## config.mk

```make
export PLATFORM = ihp-sg13g2
export DESIGN_NAME = idli_cmp_m_flat
export DESIGN_NICKNAME = d
export VERILOG_FILES = /design/src/rtl/idli_pkg.sv /design/src/rtl/idli_cmp_m_if.sv /design/src/rtl/idli_cmp_m.sv /design/src/flat_wrapper.sv
export SDC_FILE = /design/constraint.sdc
export NUM_CORES = 1
export LEC_CHECK = 0
export BUFFER_PORTS_ARGS = -buffer_cell sg13g2_buf_4
export CORE_MARGIN = 24
export CORE_UTILIZATION = 35
export CTS_CLUSTER_DIAMETER = 150
export DETAILED_ROUTE_END_ITERATION = 10
export MAX_ROUTING_LAYER = Metal4
export PLACE_DENSITY_LB_ADDON = 0.15
export SETUP_SLACK_MARGIN = 0.05
export SLEW_MARGIN = 20
export SYNTH_ARGS = -nofsm -noshare
export SYNTH_HDL_FRONTEND = slang
export SYNTH_SLANG_ARGS = --single-unit
```

## constraint.sdc

```tcl
create_clock -name i_cmp_gck -period 0.9 [get_ports i_cmp_gck]
set_input_delay 0.135 -clock i_cmp_gck [delete_from_list [all_inputs] [get_ports i_cmp_gck]]
set_output_delay 0.135 -clock i_cmp_gck [all_outputs]
set_load 0.01 [all_outputs]
```

## src/rtl/idli_pkg.sv

```systemverilog
// Shared types for the predicate datapath: predicate index, compare opcodes
// and the compare-unit FSM states.
package idli_pkg;

   typedef logic [1:0] preg_t;

   typedef enum logic [1:0] {
      CMP_EQ  = 2'b00,
      CMP_NE  = 2'b01,
      CMP_LTU = 2'b10,
      CMP_LT  = 2'b11
   } cmp_op_t;

   typedef enum logic [1:0] {
      ST_IDLE = 2'b00,
      ST_RUN  = 2'b01,
      ST_WB   = 2'b10
   } cmp_state_t;

   // P3 reads as constant true; writes to it are dropped.
   localparam preg_t PREG_TRUE = 2'd3;

   // Map final accumulator values onto the predicate value for an op.
   function automatic logic cmp_result(input cmp_op_t op, input logic eq, input logic lt);
      logic res;
      res = 1'b0;
      case (op)
         CMP_EQ:  res = eq;
         CMP_NE:  res = ~eq;
         CMP_LTU: res = lt;
         CMP_LT:  res = lt;
         default: res = 1'b0;
      endcase
      return res;
   endfunction

endpackage

```

## src/rtl/idli_cmp_m_if.sv

```systemverilog
// Serial operand / predicate write bundle between the datapath, the compare
// unit and the predicate register file write port.
interface idli_cmp_m_if;
   import idli_pkg::*;

   logic    i_cmp_start;
   cmp_op_t i_cmp_op;
   preg_t   i_cmp_dst;
   logic    i_cmp_a;
   logic    i_cmp_b;
   logic    o_cmp_busy;
   logic    o_cmp_wr_en;
   preg_t   o_cmp_wr_pred;
   logic    o_cmp_wr_data;

   modport master (
      output i_cmp_start, i_cmp_op, i_cmp_dst, i_cmp_a, i_cmp_b,
      input  o_cmp_busy, o_cmp_wr_en, o_cmp_wr_pred, o_cmp_wr_data
   );

   modport slave (
      input  i_cmp_start, i_cmp_op, i_cmp_dst, i_cmp_a, i_cmp_b,
      output o_cmp_busy, o_cmp_wr_en, o_cmp_wr_pred, o_cmp_wr_data
   );

endinterface

```

## src/rtl/idli_cmp_m.sv

```systemverilog
// Bit-serial compare unit: folds two LSB-first operands over WIDTH cycles and
// issues a one-cycle predicate write with the EQ/NE/LTU/LT result.
module idli_cmp_m
   import idli_pkg::*;
#(
   parameter int unsigned WIDTH = 16
) (
   input logic        i_cmp_gck,
   input logic        i_cmp_rst_n,
   idli_cmp_m_if.slave cmp
);

   localparam int unsigned CNT_W = (WIDTH > 2) ? $clog2(WIDTH) : 1;
   localparam logic [CNT_W-1:0] CNT_LAST = CNT_W'(WIDTH - 1);

   cmp_state_t       state_q;
   logic [CNT_W-1:0] cnt_q;
   cmp_op_t          op_q;
   preg_t            dst_q;
   logic             eq_q;
   logic             lt_q;
   logic             busy_q;
   logic             wr_en_q;
   preg_t            wr_pred_q;
   logic             wr_data_q;

   logic bit_ne_c;
   logic eq_fin_c;
   logic lt_fin_c;
   logic res_c;

   // Final fold at the MSB: signed compare takes A's sign bit, unsigned takes B's.
   always_comb begin
      bit_ne_c = cmp.i_cmp_a ^ cmp.i_cmp_b;
      eq_fin_c = eq_q & ~bit_ne_c;
      lt_fin_c = lt_q;
      if (bit_ne_c) begin
         lt_fin_c = (op_q == CMP_LT) ? cmp.i_cmp_a : cmp.i_cmp_b;
      end
      res_c = cmp_result(op_q, eq_fin_c, lt_fin_c);
   end

   always_ff @(posedge i_cmp_gck or negedge i_cmp_rst_n) begin
      if (!i_cmp_rst_n) begin
         state_q   <= ST_IDLE;
         cnt_q     <= '0;
         op_q      <= CMP_EQ;
         dst_q     <= '0;
         eq_q      <= 1'b1;
         lt_q      <= 1'b0;
         busy_q    <= 1'b0;
         wr_en_q   <= 1'b0;
         wr_pred_q <= '0;
         wr_data_q <= 1'b0;
      end else begin
         wr_en_q <= 1'b0;
         case (state_q)
            // WB accepts a start like IDLE so compares can run back to back.
            ST_IDLE, ST_WB: begin
               if (cmp.i_cmp_start) begin
                  op_q    <= cmp.i_cmp_op;
                  dst_q   <= cmp.i_cmp_dst;
                  eq_q    <= ~bit_ne_c;
                  lt_q    <= bit_ne_c & cmp.i_cmp_b;
                  cnt_q   <= CNT_W'(1);
                  busy_q  <= 1'b1;
                  state_q <= ST_RUN;
               end else begin
                  cnt_q   <= '0;
                  busy_q  <= 1'b0;
                  state_q <= ST_IDLE;
               end
            end
            ST_RUN: begin
               if (cnt_q == CNT_LAST) begin
                  eq_q      <= eq_fin_c;
                  lt_q      <= lt_fin_c;
                  wr_en_q   <= (dst_q != PREG_TRUE);
                  wr_pred_q <= dst_q;
                  wr_data_q <= res_c;
                  cnt_q     <= '0;
                  busy_q    <= 1'b0;
                  state_q   <= ST_WB;
               end else begin
                  eq_q  <= eq_fin_c;
                  lt_q  <= bit_ne_c ? cmp.i_cmp_b : lt_q;
                  cnt_q <= cnt_q + CNT_W'(1);
               end
            end
            default: begin
               cnt_q   <= '0;
               busy_q  <= 1'b0;
               state_q <= ST_IDLE;
            end
         endcase
      end
   end

   assign cmp.o_cmp_busy    = busy_q;
   assign cmp.o_cmp_wr_en   = wr_en_q;
   assign cmp.o_cmp_wr_pred = wr_pred_q;
   assign cmp.o_cmp_wr_data = wr_data_q;

endmodule
```

## src/flat_wrapper.sv

```systemverilog
// flat-port wrapper written by rule: the top's interface ports become plain ports
module idli_cmp_m_flat import idli_pkg::*;
#(
   parameter int unsigned WIDTH = 16
)
  (i_cmp_gck, i_cmp_rst_n, cmp_i_cmp_start, cmp_i_cmp_op, cmp_i_cmp_dst, cmp_i_cmp_a, cmp_i_cmp_b, cmp_o_cmp_busy, cmp_o_cmp_wr_en, cmp_o_cmp_wr_pred, cmp_o_cmp_wr_data);
  idli_cmp_m_if cmp_i ();
  input logic i_cmp_gck;
  input logic i_cmp_rst_n;
  input wire logic [$bits(cmp_i.i_cmp_start)-1:0] cmp_i_cmp_start;
  input wire logic [$bits(cmp_i.i_cmp_op)-1:0] cmp_i_cmp_op;
  input wire logic [$bits(cmp_i.i_cmp_dst)-1:0] cmp_i_cmp_dst;
  input wire logic [$bits(cmp_i.i_cmp_a)-1:0] cmp_i_cmp_a;
  input wire logic [$bits(cmp_i.i_cmp_b)-1:0] cmp_i_cmp_b;
  output wire logic [$bits(cmp_i.o_cmp_busy)-1:0] cmp_o_cmp_busy;
  output wire logic [$bits(cmp_i.o_cmp_wr_en)-1:0] cmp_o_cmp_wr_en;
  output wire logic [$bits(cmp_i.o_cmp_wr_pred)-1:0] cmp_o_cmp_wr_pred;
  output wire logic [$bits(cmp_i.o_cmp_wr_data)-1:0] cmp_o_cmp_wr_data;
  assign cmp_i.i_cmp_start = cmp_i_cmp_start;
  assign cmp_i.i_cmp_op = cmp_i_cmp_op;
  assign cmp_i.i_cmp_dst = cmp_i_cmp_dst;
  assign cmp_i.i_cmp_a = cmp_i_cmp_a;
  assign cmp_i.i_cmp_b = cmp_i_cmp_b;
  assign cmp_o_cmp_busy = cmp_i.o_cmp_busy;
  assign cmp_o_cmp_wr_en = cmp_i.o_cmp_wr_en;
  assign cmp_o_cmp_wr_pred = cmp_i.o_cmp_wr_pred;
  assign cmp_o_cmp_wr_data = cmp_i.o_cmp_wr_data;
  idli_cmp_m #(.WIDTH(WIDTH)) u_core (.i_cmp_gck(i_cmp_gck), .i_cmp_rst_n(i_cmp_rst_n), .cmp(cmp_i));
endmodule
```

**After elaboration in Yosys (flattened, before gate mapping)**

Cells that the tools add are included.
Widths: inputs -> output; s select.

- Bits in registers: 17
- Input bits: 9
- Output and inout port bits: 5
- Logic and storage cells: 55

- Eq/ne operators: 10
- Bitwise logic cells: 5
- Mux-type cells: 20
- Add/sub/neg operators: 1
- Reduce and logical (&&, ||, !) cells: 9

Operators with widths:

| cell | count |
|---|---|
| $mux 1 | 12 |
| $pmux 4 s2 | 1 |
| $eq 2x2->1 const B | 3 |
| $pmux 1 s2 | 3 |
| $reduce_and 2->1 | 3 |
| $add 4x1->4 const B | 1 |
| $eq 2x1->1 const B | 2 |
| $eq 4x4->1 const B | 1 |
| $logic_not 2->1 | 2 |
| $mux 4 | 1 |
| $ne 2x2->1 const B | 2 |
| $pmux 2 s2 | 1 |
| $reduce_or 2->1 | 2 |
| $ne 3x1->1 const B | 1 |
| $pmux 1 s3 | 1 |
| $reduce_and 3->1 | 1 |
| $and 1x1->1 | 2 |
| $mux 2 | 1 |
| $ne 2x1->1 const B | 1 |
| $not 1->1 | 2 |
| $reduce_bool 2->1 | 1 |
| $xor 1x1->1 | 1 |

**Depth between registers and ports, before layout**

Gate-level depths: netlist of run 1.

- Depth in word-level cells: 5
- Mapped depth: 5
- Gate-level depth less buffers: 4

**Least setup slack after synthesis of run 1**

Ideal clock, no wire load.

- Path type: register to register
- Start point: register u_core.cnt_q[0]
- End point: register u_core.wr_pred_q[0] (netlist: u_core.cmp.o_cmp_wr_pred[0])
- Buffers on the path: 0
- Cell stages (with the launch flop): 4
- Slack: 7 ps
- Setup time: 123 ps
- Data arrival time: 770 ps
- Period minus slack after synthesis: 893 ps
- Cells stage by stage: dfrbpq_1 -> nand4_1 -> nor2_2 -> mux2_2

- Word-level cells in the longest chain between the ends: 2

Ends and longest elaborated chain:

| what | line | source |
|---|---|---|
| start: declaration | idli_cmp_m.sv:17 | `logic [CNT_W-1:0] cnt_q;` |
| start signal: assignment | idli_cmp_m.sv:87 | `cnt_q <= cnt_q + CNT_W'(1);` |
| $eq 4x4->1 | idli_cmp_m.sv:75 | `if (cnt_q == CNT_LAST) begin` |
| $reduce_and 2->1 (no line) | n/a |  |
| end signal: assignment | idli_cmp_m.sv:79 | `wr_pred_q <= dst_q;` |
| end: declaration | idli_cmp_m.sv:24 | `preg_t wr_pred_q;` |

No other way between the ends.
A chain may end at the register's enable or synchronous reset.

**Worst setup path in the final report of run 1**

- Start point: register u_core.cnt_q[0]
- End point: register u_core.wr_pred_q[1] (netlist: u_core.cmp.o_cmp_wr_pred[1])

Same word-level chain as after synthesis.

==> results of run 1 <==
## registers in the layout, summed over array words and instances, names as in the netlist
signal                    cells
u_core.cnt_q                  4
u_core.cmp.o_cmp_wr_pred      2
u_core.dst_q                  2
u_core.op_q                   2
u_core.state_q                2
u_core.cmp.o_cmp_wr_data      1
u_core.cmp.o_cmp_wr_en        1
u_core.eq_q                   1
u_core.lt_q                   1
## final timing paths
kind | slack, ns | endpoint | cells after the start | start
max in group asynchronous | 0.48 | u_core.cnt_q[0] | 2 | i_cmp_rst_n
min in group asynchronous | 0.13 | u_core.dst_q[0] | 1 | i_cmp_rst_n
worst min-delay path | 0.11 | u_core.op_q[1] | 3 | cmp_i_cmp_op[1]
worst max register to register | 0.04 | u_core.cmp.o_cmp_wr_pred[1] | 4 | u_core.cnt_q[0]
worst min register to register | 0.30 | u_core.cmp.o_cmp_wr_en | 1 | u_core.dst_q[0]
worst max-delay path | 0.04 | u_core.cmp.o_cmp_wr_pred[1] | 4 | u_core.cnt_q[0]
## metal layers
| layer | GRT usage, % | share of wire (%) | vias up |
|---|---|---|---|
| Metal3 | 4.663 | 42 | 4 |
| Metal2 | 7.527 | 57 | 242 |
| Metal4 | 0 | 0.64 | 0 |
| Metal5 | - | 0 | - |
| Metal1 | - | - | 319 |
## stage by stage
step                         TNS, ns  util, %  total power (W)  std cells  hold WS (ns)
after floorplan                    0        -         0.001948         72        0.2306
after global placement             0    45.13         0.002180         91        0.2845
after detailed placement  -0.0004874    45.13         0.002187         91        0.2857
after CTS                          0    48.15         0.002513        102        0.1057
after global routing               0    48.56         0.002663        103        0.1074
final                              0    48.56         0.002513        103        0.1110
## what timing repair did
item / 4_1_cts / 5_1_grt
resized for setup: 2 / 2
setup endpoints to repair: 4 / 4
setup buffers: 3 / 1
pin swaps: 2 / 2
## power breakdown
group	switching [W]	total, W	internal, W
clock	0.000166	0.000313	0.000147
combinational	0.000305	0.000701	0.000395
sequential	0.000118	0.00150	0.00138
total	0.000589	0.00251	0.00192
## cells by family after synthesis
family / Yosys count
and+or+nand+nor: 27
AOI/OAI and AO/OA: 14
buffers and inverters: 6
muxes: 5
xor gates and xnor gates: 4
DFF: 16
## cell usage in the layout, fill, tap and decap left out, types with 4 or more instances in the layout
cell,n
nor2_1,4
buf_4,14
buf_2,7
o21ai_1,7
dfrbpq_2,4
inv_1,5
nor2b_1,4
buf_1,10
dfrbpq_1,12
nand2_1,5
## worst reg2reg max path, stage delays in order (launching register included)
cell      delay [ns]
dfrbpq_2        0.19
nand4_1         0.18
nor2_2          0.12
buf_2           0.10
mux2_2          0.17
## layout make-up
type	instances	area, um^2
clock buffers	8	67.13
fillers	219	1820
repair buffers	24	295.7
multi-input cells	50	537.1
inverters	5	27.22
flip-flops and latches	16	791.1
==> impl_metrics.json, run 1 <==
{
  "status": "completed",
  "first_pass_iters": 4,
  "crit_family": "simple AND/OR/NAND/NOR gates",
  "cpPeakStageDelay_ns": 0.19,
  "htreeDepth": 2,
  "drt-total-wl_mm": 2.328,
  "nWellTaps": 0,
  "route.layer.metal2.wl_mm": 1.327,
  "slew-limit-headroom_pct": 91.13,
  "clock_latency_ns": 0.18,
  "critPathLaunchType": "register",
  "finalClockSkew_ns": 0.006311,
  "crit_arrival_ns": 0.93,
  "wl_metal4_um": 15,
  "grt_pass1_vias": 612,
  "num_io_pins": 14,
  "crit_buf_inv": 1,
  "syn_to_final_growth_pct": 25.26,
  "clkTransAtPathRegs_ns": 0.06,
  "setup.worst_path.end_class": "register",
  "start_util_pct": 38.77,
  "cap_violations": 0,
  "synth-simple-area-share_pct": 17.59,
  "dp_slack_ns": -0.0004874,
  "grt_max_degree": 9,
  "muxShareOfSynthArea_pct": 6.878,
  "routed-wl-metal3_um": 985,
  "synthTopCellsByArea": "dfrbpq_1 (57%), o21ai_1 (4.6%), mux2_1 (4.0%), mux2_2 (2.9%), a21o_1 (2.8%)",
  "synth-compound-area-share_pct": 10.45,
  "grt_pass1_wl_mm": 3.830,
  "io_buffer_count": 13,
  "cts_inserted_buffers": 5,
  "crit_path_max_fanout": 2,
  "wire_per_inst_um": 22.60,
  "ys.flop_type": "dfrbpq_1",
  "cts_tree": "done",
  "period_minus_slack_ns": 0.8625,
  "die_h_um": 110.6,
  "clock_path_buffers": 2,
  "final_area_um2": 1718,
  "synth_nets": 81,
  "ys_top_cells_by_count": "dfrbpq_1 (16), o21ai_1 (7), inv_1 (5), nand2_1 (5)",
  "place.gp.congestion": 0.5767,
  "min_period_over_period_pct": 95.83,
  "setup_slack_ns": 0.03754,
  "drt_iter0_drc": 61,
  "drv_fanout": 0,
  "finalSetupViolations": 0,
  "cts.sinks": 16,
  "hold_buffers": 0,
  "yosysMostFrequentCell": "dfrbpq_1",
  "irDropWorstVdd_v": 0.01097,
  "crit_chain": "nand4_1, nor2_2, buf_2, mux2_2",
  "worst_slew_pin_slew_ns": 0.2224,
  "layout-drive-gt1-share_pct": 28.16,
  "rows": 15,
  "yosysSeqAreaShare_pct": 57.14,
  "synth_area_um2": 1372,
  "crit_type": "register to register",
  "fmax_mhz": 1159,
  "dr_total_vias": 565,
  "synth_cells": 72,
  "rsz0062_at_grt": "true",
  "hold_viol": 0,
  "drcViolationCount": 0,
  "ant_nets": 0,
  "slowest_stage": "dfrbpq_2",
  "hold_class": "primary input to register",
  "grt-ovfl-total": 0,
  "synth.largest_area_cell": "dfrbpq_1",
  "ys_types": 23,
  "die_w_um": 110.6,
  "leakage_nw": 121.9,
  "synth_warnings": 1,
  "n_antenna_cell": 0,
  "synth_top_cell_area_share_pct": 57.14,
  "synth_comb_area_leader": "simple AND/OR/NAND/NOR gates",
  "cts_root_buffer": "buf_2",
  "antenna_found_initial": 0,
  "power_density_nw_per_um2": 1462,
  "ys_seq_elements": 16,
  "synth_xor_area_share_pct": 4.233,
  "dieArea_um2": 12230,
  "final_nets": 111,
  "grt_use_total_pct": 4.119,
  "avgSynthCellArea_um2": 19.05,
  "place_hpwl_mm": 1.782,
  "worstPathRequired_ns": 0.97,
  "via_per_inst": 5.485,
  "placed_area_um2": 1597,
  "finalMaxSlewViolations": 0,
  "coreArea_um2": 3538
}
(Power assumes the default switching activity.)
==> run 2: changes to the inputs <==
CORE_AREA = 24 24 87 90   (was not set)
CORE_MARGIN = not set   (was 24)
CORE_UTILIZATION = not set   (was 35)
DIE_AREA = 0 0 111 114   (was not set)
==> run 2 against run 1 <==
Sequential power about the same. Global-route usage increased by 0.085 points. Sequential cell count unchanged. Critical path depth unchanged. First-iteration DRC count decreased by 25%. Sequential share of layout area increased by 0.34 points. Hold slack got worse by 0.012 ns. Clock power about the same. Final cell count unchanged. Clock-buffer cell count unchanged. Combinational power decreased by 2.9%. Die area increased by 3.4%.
==> impl_metrics.json, run 2 (synthesis results as in run 1) <==
{
  "status": "completed",
  "nWellTaps": 0,
  "num_io_pins": 14,
  "placed_area_um2": 1591,
  "final_cell_mix": "buf_4 (13), dfrbpq_1 (13), buf_2 (10)",
  "cts.sinks": 16,
  "leakage_nw": 138.3,
  "reg2reg_slack_ns": 0.07,
  "finalClockSkew_ns": 0.007124,
  "finalSetupViolations": 0,
  "route.layer.metal2.wl_mm": 1.365,
  "drcViolationCount": 0,
  "via_per_inst": 5.466,
  "clock_path_buffers": 2,
  "place_hpwl_mm": 1.753,
  "cap_violations": 0,
  "wire_per_inst_um": 22.32,
  "dp_cells": 90,
  "first_pass_iters": 2,
  "r2r_cells": 4,
  "rsz0062_at_grt": "true",
  "crit_type": "register to register",
  "clock_latency_ns": 0.19,
  "grt_use_total_pct": 4.204,
  "regMostFlops": "u_core.cnt_q",
  "finalMaxSlewViolations": 0,
  "worst_slew_pin_slew_ns": 0.1859,
  "die_w_um": 111,
  "layout-drive-gt1-share_pct": 29.13,
  "crit_path_end": "u_core.cmp.o_cmp_wr_pred[0]",
  "rows": 16,
  "final_nets": 111,
  "multi_input_area_um2": 540.7,
  "dr_total_vias": 563,
  "fillers": 243,
  "final_area_um2": 1702,
  "critPathLaunchType": "register",
  "n_antenna_cell": 0,
  "setup.worst_path.end_class": "register",
  "hold_viol": 0,
  "grt_max_degree": 9,
  "routed-wl-metal3_um": 915,
  "htreeDepth": 2,
  "largest_register_ffs": 4,
  "io_buffer_count": 13,
  "r2r_end": "u_core.cmp.o_cmp_wr_pred[0]",
  "crit_path_max_fanout": 4,
  "r2r_start": "u_core.cnt_q[0]",
  "seq_area_um2": 789.3,
  "hold_buffers": 0,
  "syn_to_final_growth_pct": 24.07,
  "slew-limit-headroom_pct": 92.59,
  "drt_iter0_drc": 46,
  "cts_root_buffer": "buf_2",
  "period_minus_slack_ns": 0.8308,
  "grt-ovfl-total": 0,
  "crit_start": "u_core.cnt_q[0]",
  "irDropWorstVdd_v": 0.008956,
  "ant_nets": 0,
  "cts_tree": "done",
  "crit_arrival_ns": 0.90,
  "dp_slack_ns": 0.03881,
  "worstPathRequired_ns": 0.97,
  "grt_pass1_vias": 603,
  "setup_slack_ns": 0.06916,
  "power_density_nw_per_um2": 1463,
  "cts_inserted_buffers": 5,
  "min_period_over_period_pct": 92.32,
  "antenna_found_initial": 0,
  "finalSetupTns_ns": 0,
  "fmax_mhz": 1204,
  "drt-total-wl_mm": 2.299,
  "fin_cells": 103,
  "hold_class": "primary input to register",
  "place.gp.congestion": 0.5598,
  "coreArea_um2": 3803,
  "start_util_pct": 36.07,
  "wl_metal4_um": 18,
  "drv_fanout": 0,
  "die_h_um": 114,
  "grt_pass1_wl_mm": 3.866,
  "dieArea_um2": 12650,
  "clkTransAtPathRegs_ns": 0.05
}
[run 2: cell types whose count changed in the layout (fill, tap and decap cells not counted)]
cell | previous run | this run
nand2_1 | 5 | 4
buf_1 | 10 | 9
buf_2 | 7 | 10
buf_8 | 1 | 0
dfrbpq_1 | 12 | 13
buf_4 | 14 | 13
nand2_2 | 0 | 1
dfrbpq_2 | 4 | 3
[run 2: through the flow]
stage / util (%) / hold WS, ns / total power, W
6_report: 44.75 / 0.09893 / 0.002490
2_1_floorplan: - / 0.2306 / 0.001948
3_5_place_dp: 41.84 / 0.2886 / 0.002177
4_1_cts: 44.18 / 0.09537 / 0.002509
5_1_grt: 44.75 / 0.09541 / 0.002656
3_3_place_gp: 41.84 / 0.2896 / 0.002177
[run 2: repair_timing]
action / 4_1_cts / 5_1_grt
pin swaps: 3 / 1
setup buffers: 3 / 2
resized for setup: 0 / 2
setup endpoints to repair: 4 / 6
endpoints found under the hold margin: 0 / 0
[run 2: layout make-up]
class | count | area share [%]
inverter | 5 | 1.599
timing repair buffer | 24 | 16.31
clock buffer | 8 | 3.945
multi-input combinational | 50 | 31.77
sequential | 16 | 46.38
[run 2: critical path, cell delays in order, from the launching register on]
cell      delay, ns
dfrbpq_2       0.19
nand4_1        0.16
nor2_2         0.09
buf_2          0.10
mux2_2         0.17
[run 2: report_power, final]
part           switching (W)  internal, W
combinational       0.000299     0.000382
clock               0.000165     0.000147
sequential          0.000117      0.00138
[run 2: worst min path at each step]
stage,slack (ns),startpoint,depth (start not counted),endpoint
2_1_floorplan,0.23,i_cmp_rst_n,0,u_core.cmp.o_cmp_wr_data
3_3_place_gp,0.29,u_core.dst_q[1],1,u_core.cmp.o_cmp_wr_en
3_5_place_dp,0.29,u_core.dst_q[0],1,u_core.cmp.o_cmp_wr_en
4_1_cts,0.1,cmp_i_cmp_op[1],3,u_core.op_q[1]
5_1_grt,0.1,i_cmp_rst_n,1,u_core.dst_q[0]
6_report,0.1,cmp_i_cmp_op[1],3,u_core.op_q[1]
[run 2: per-layer routing]
metal / GRT usage [%] / up-vias / share of wire (%)
Metal5: - / - / 0
Metal4: 0 / 0 / 0.78
Metal3: 4.319 / 5 / 40
Metal2: 8.253 / 238 / 59
Metal1: - / 320 / -
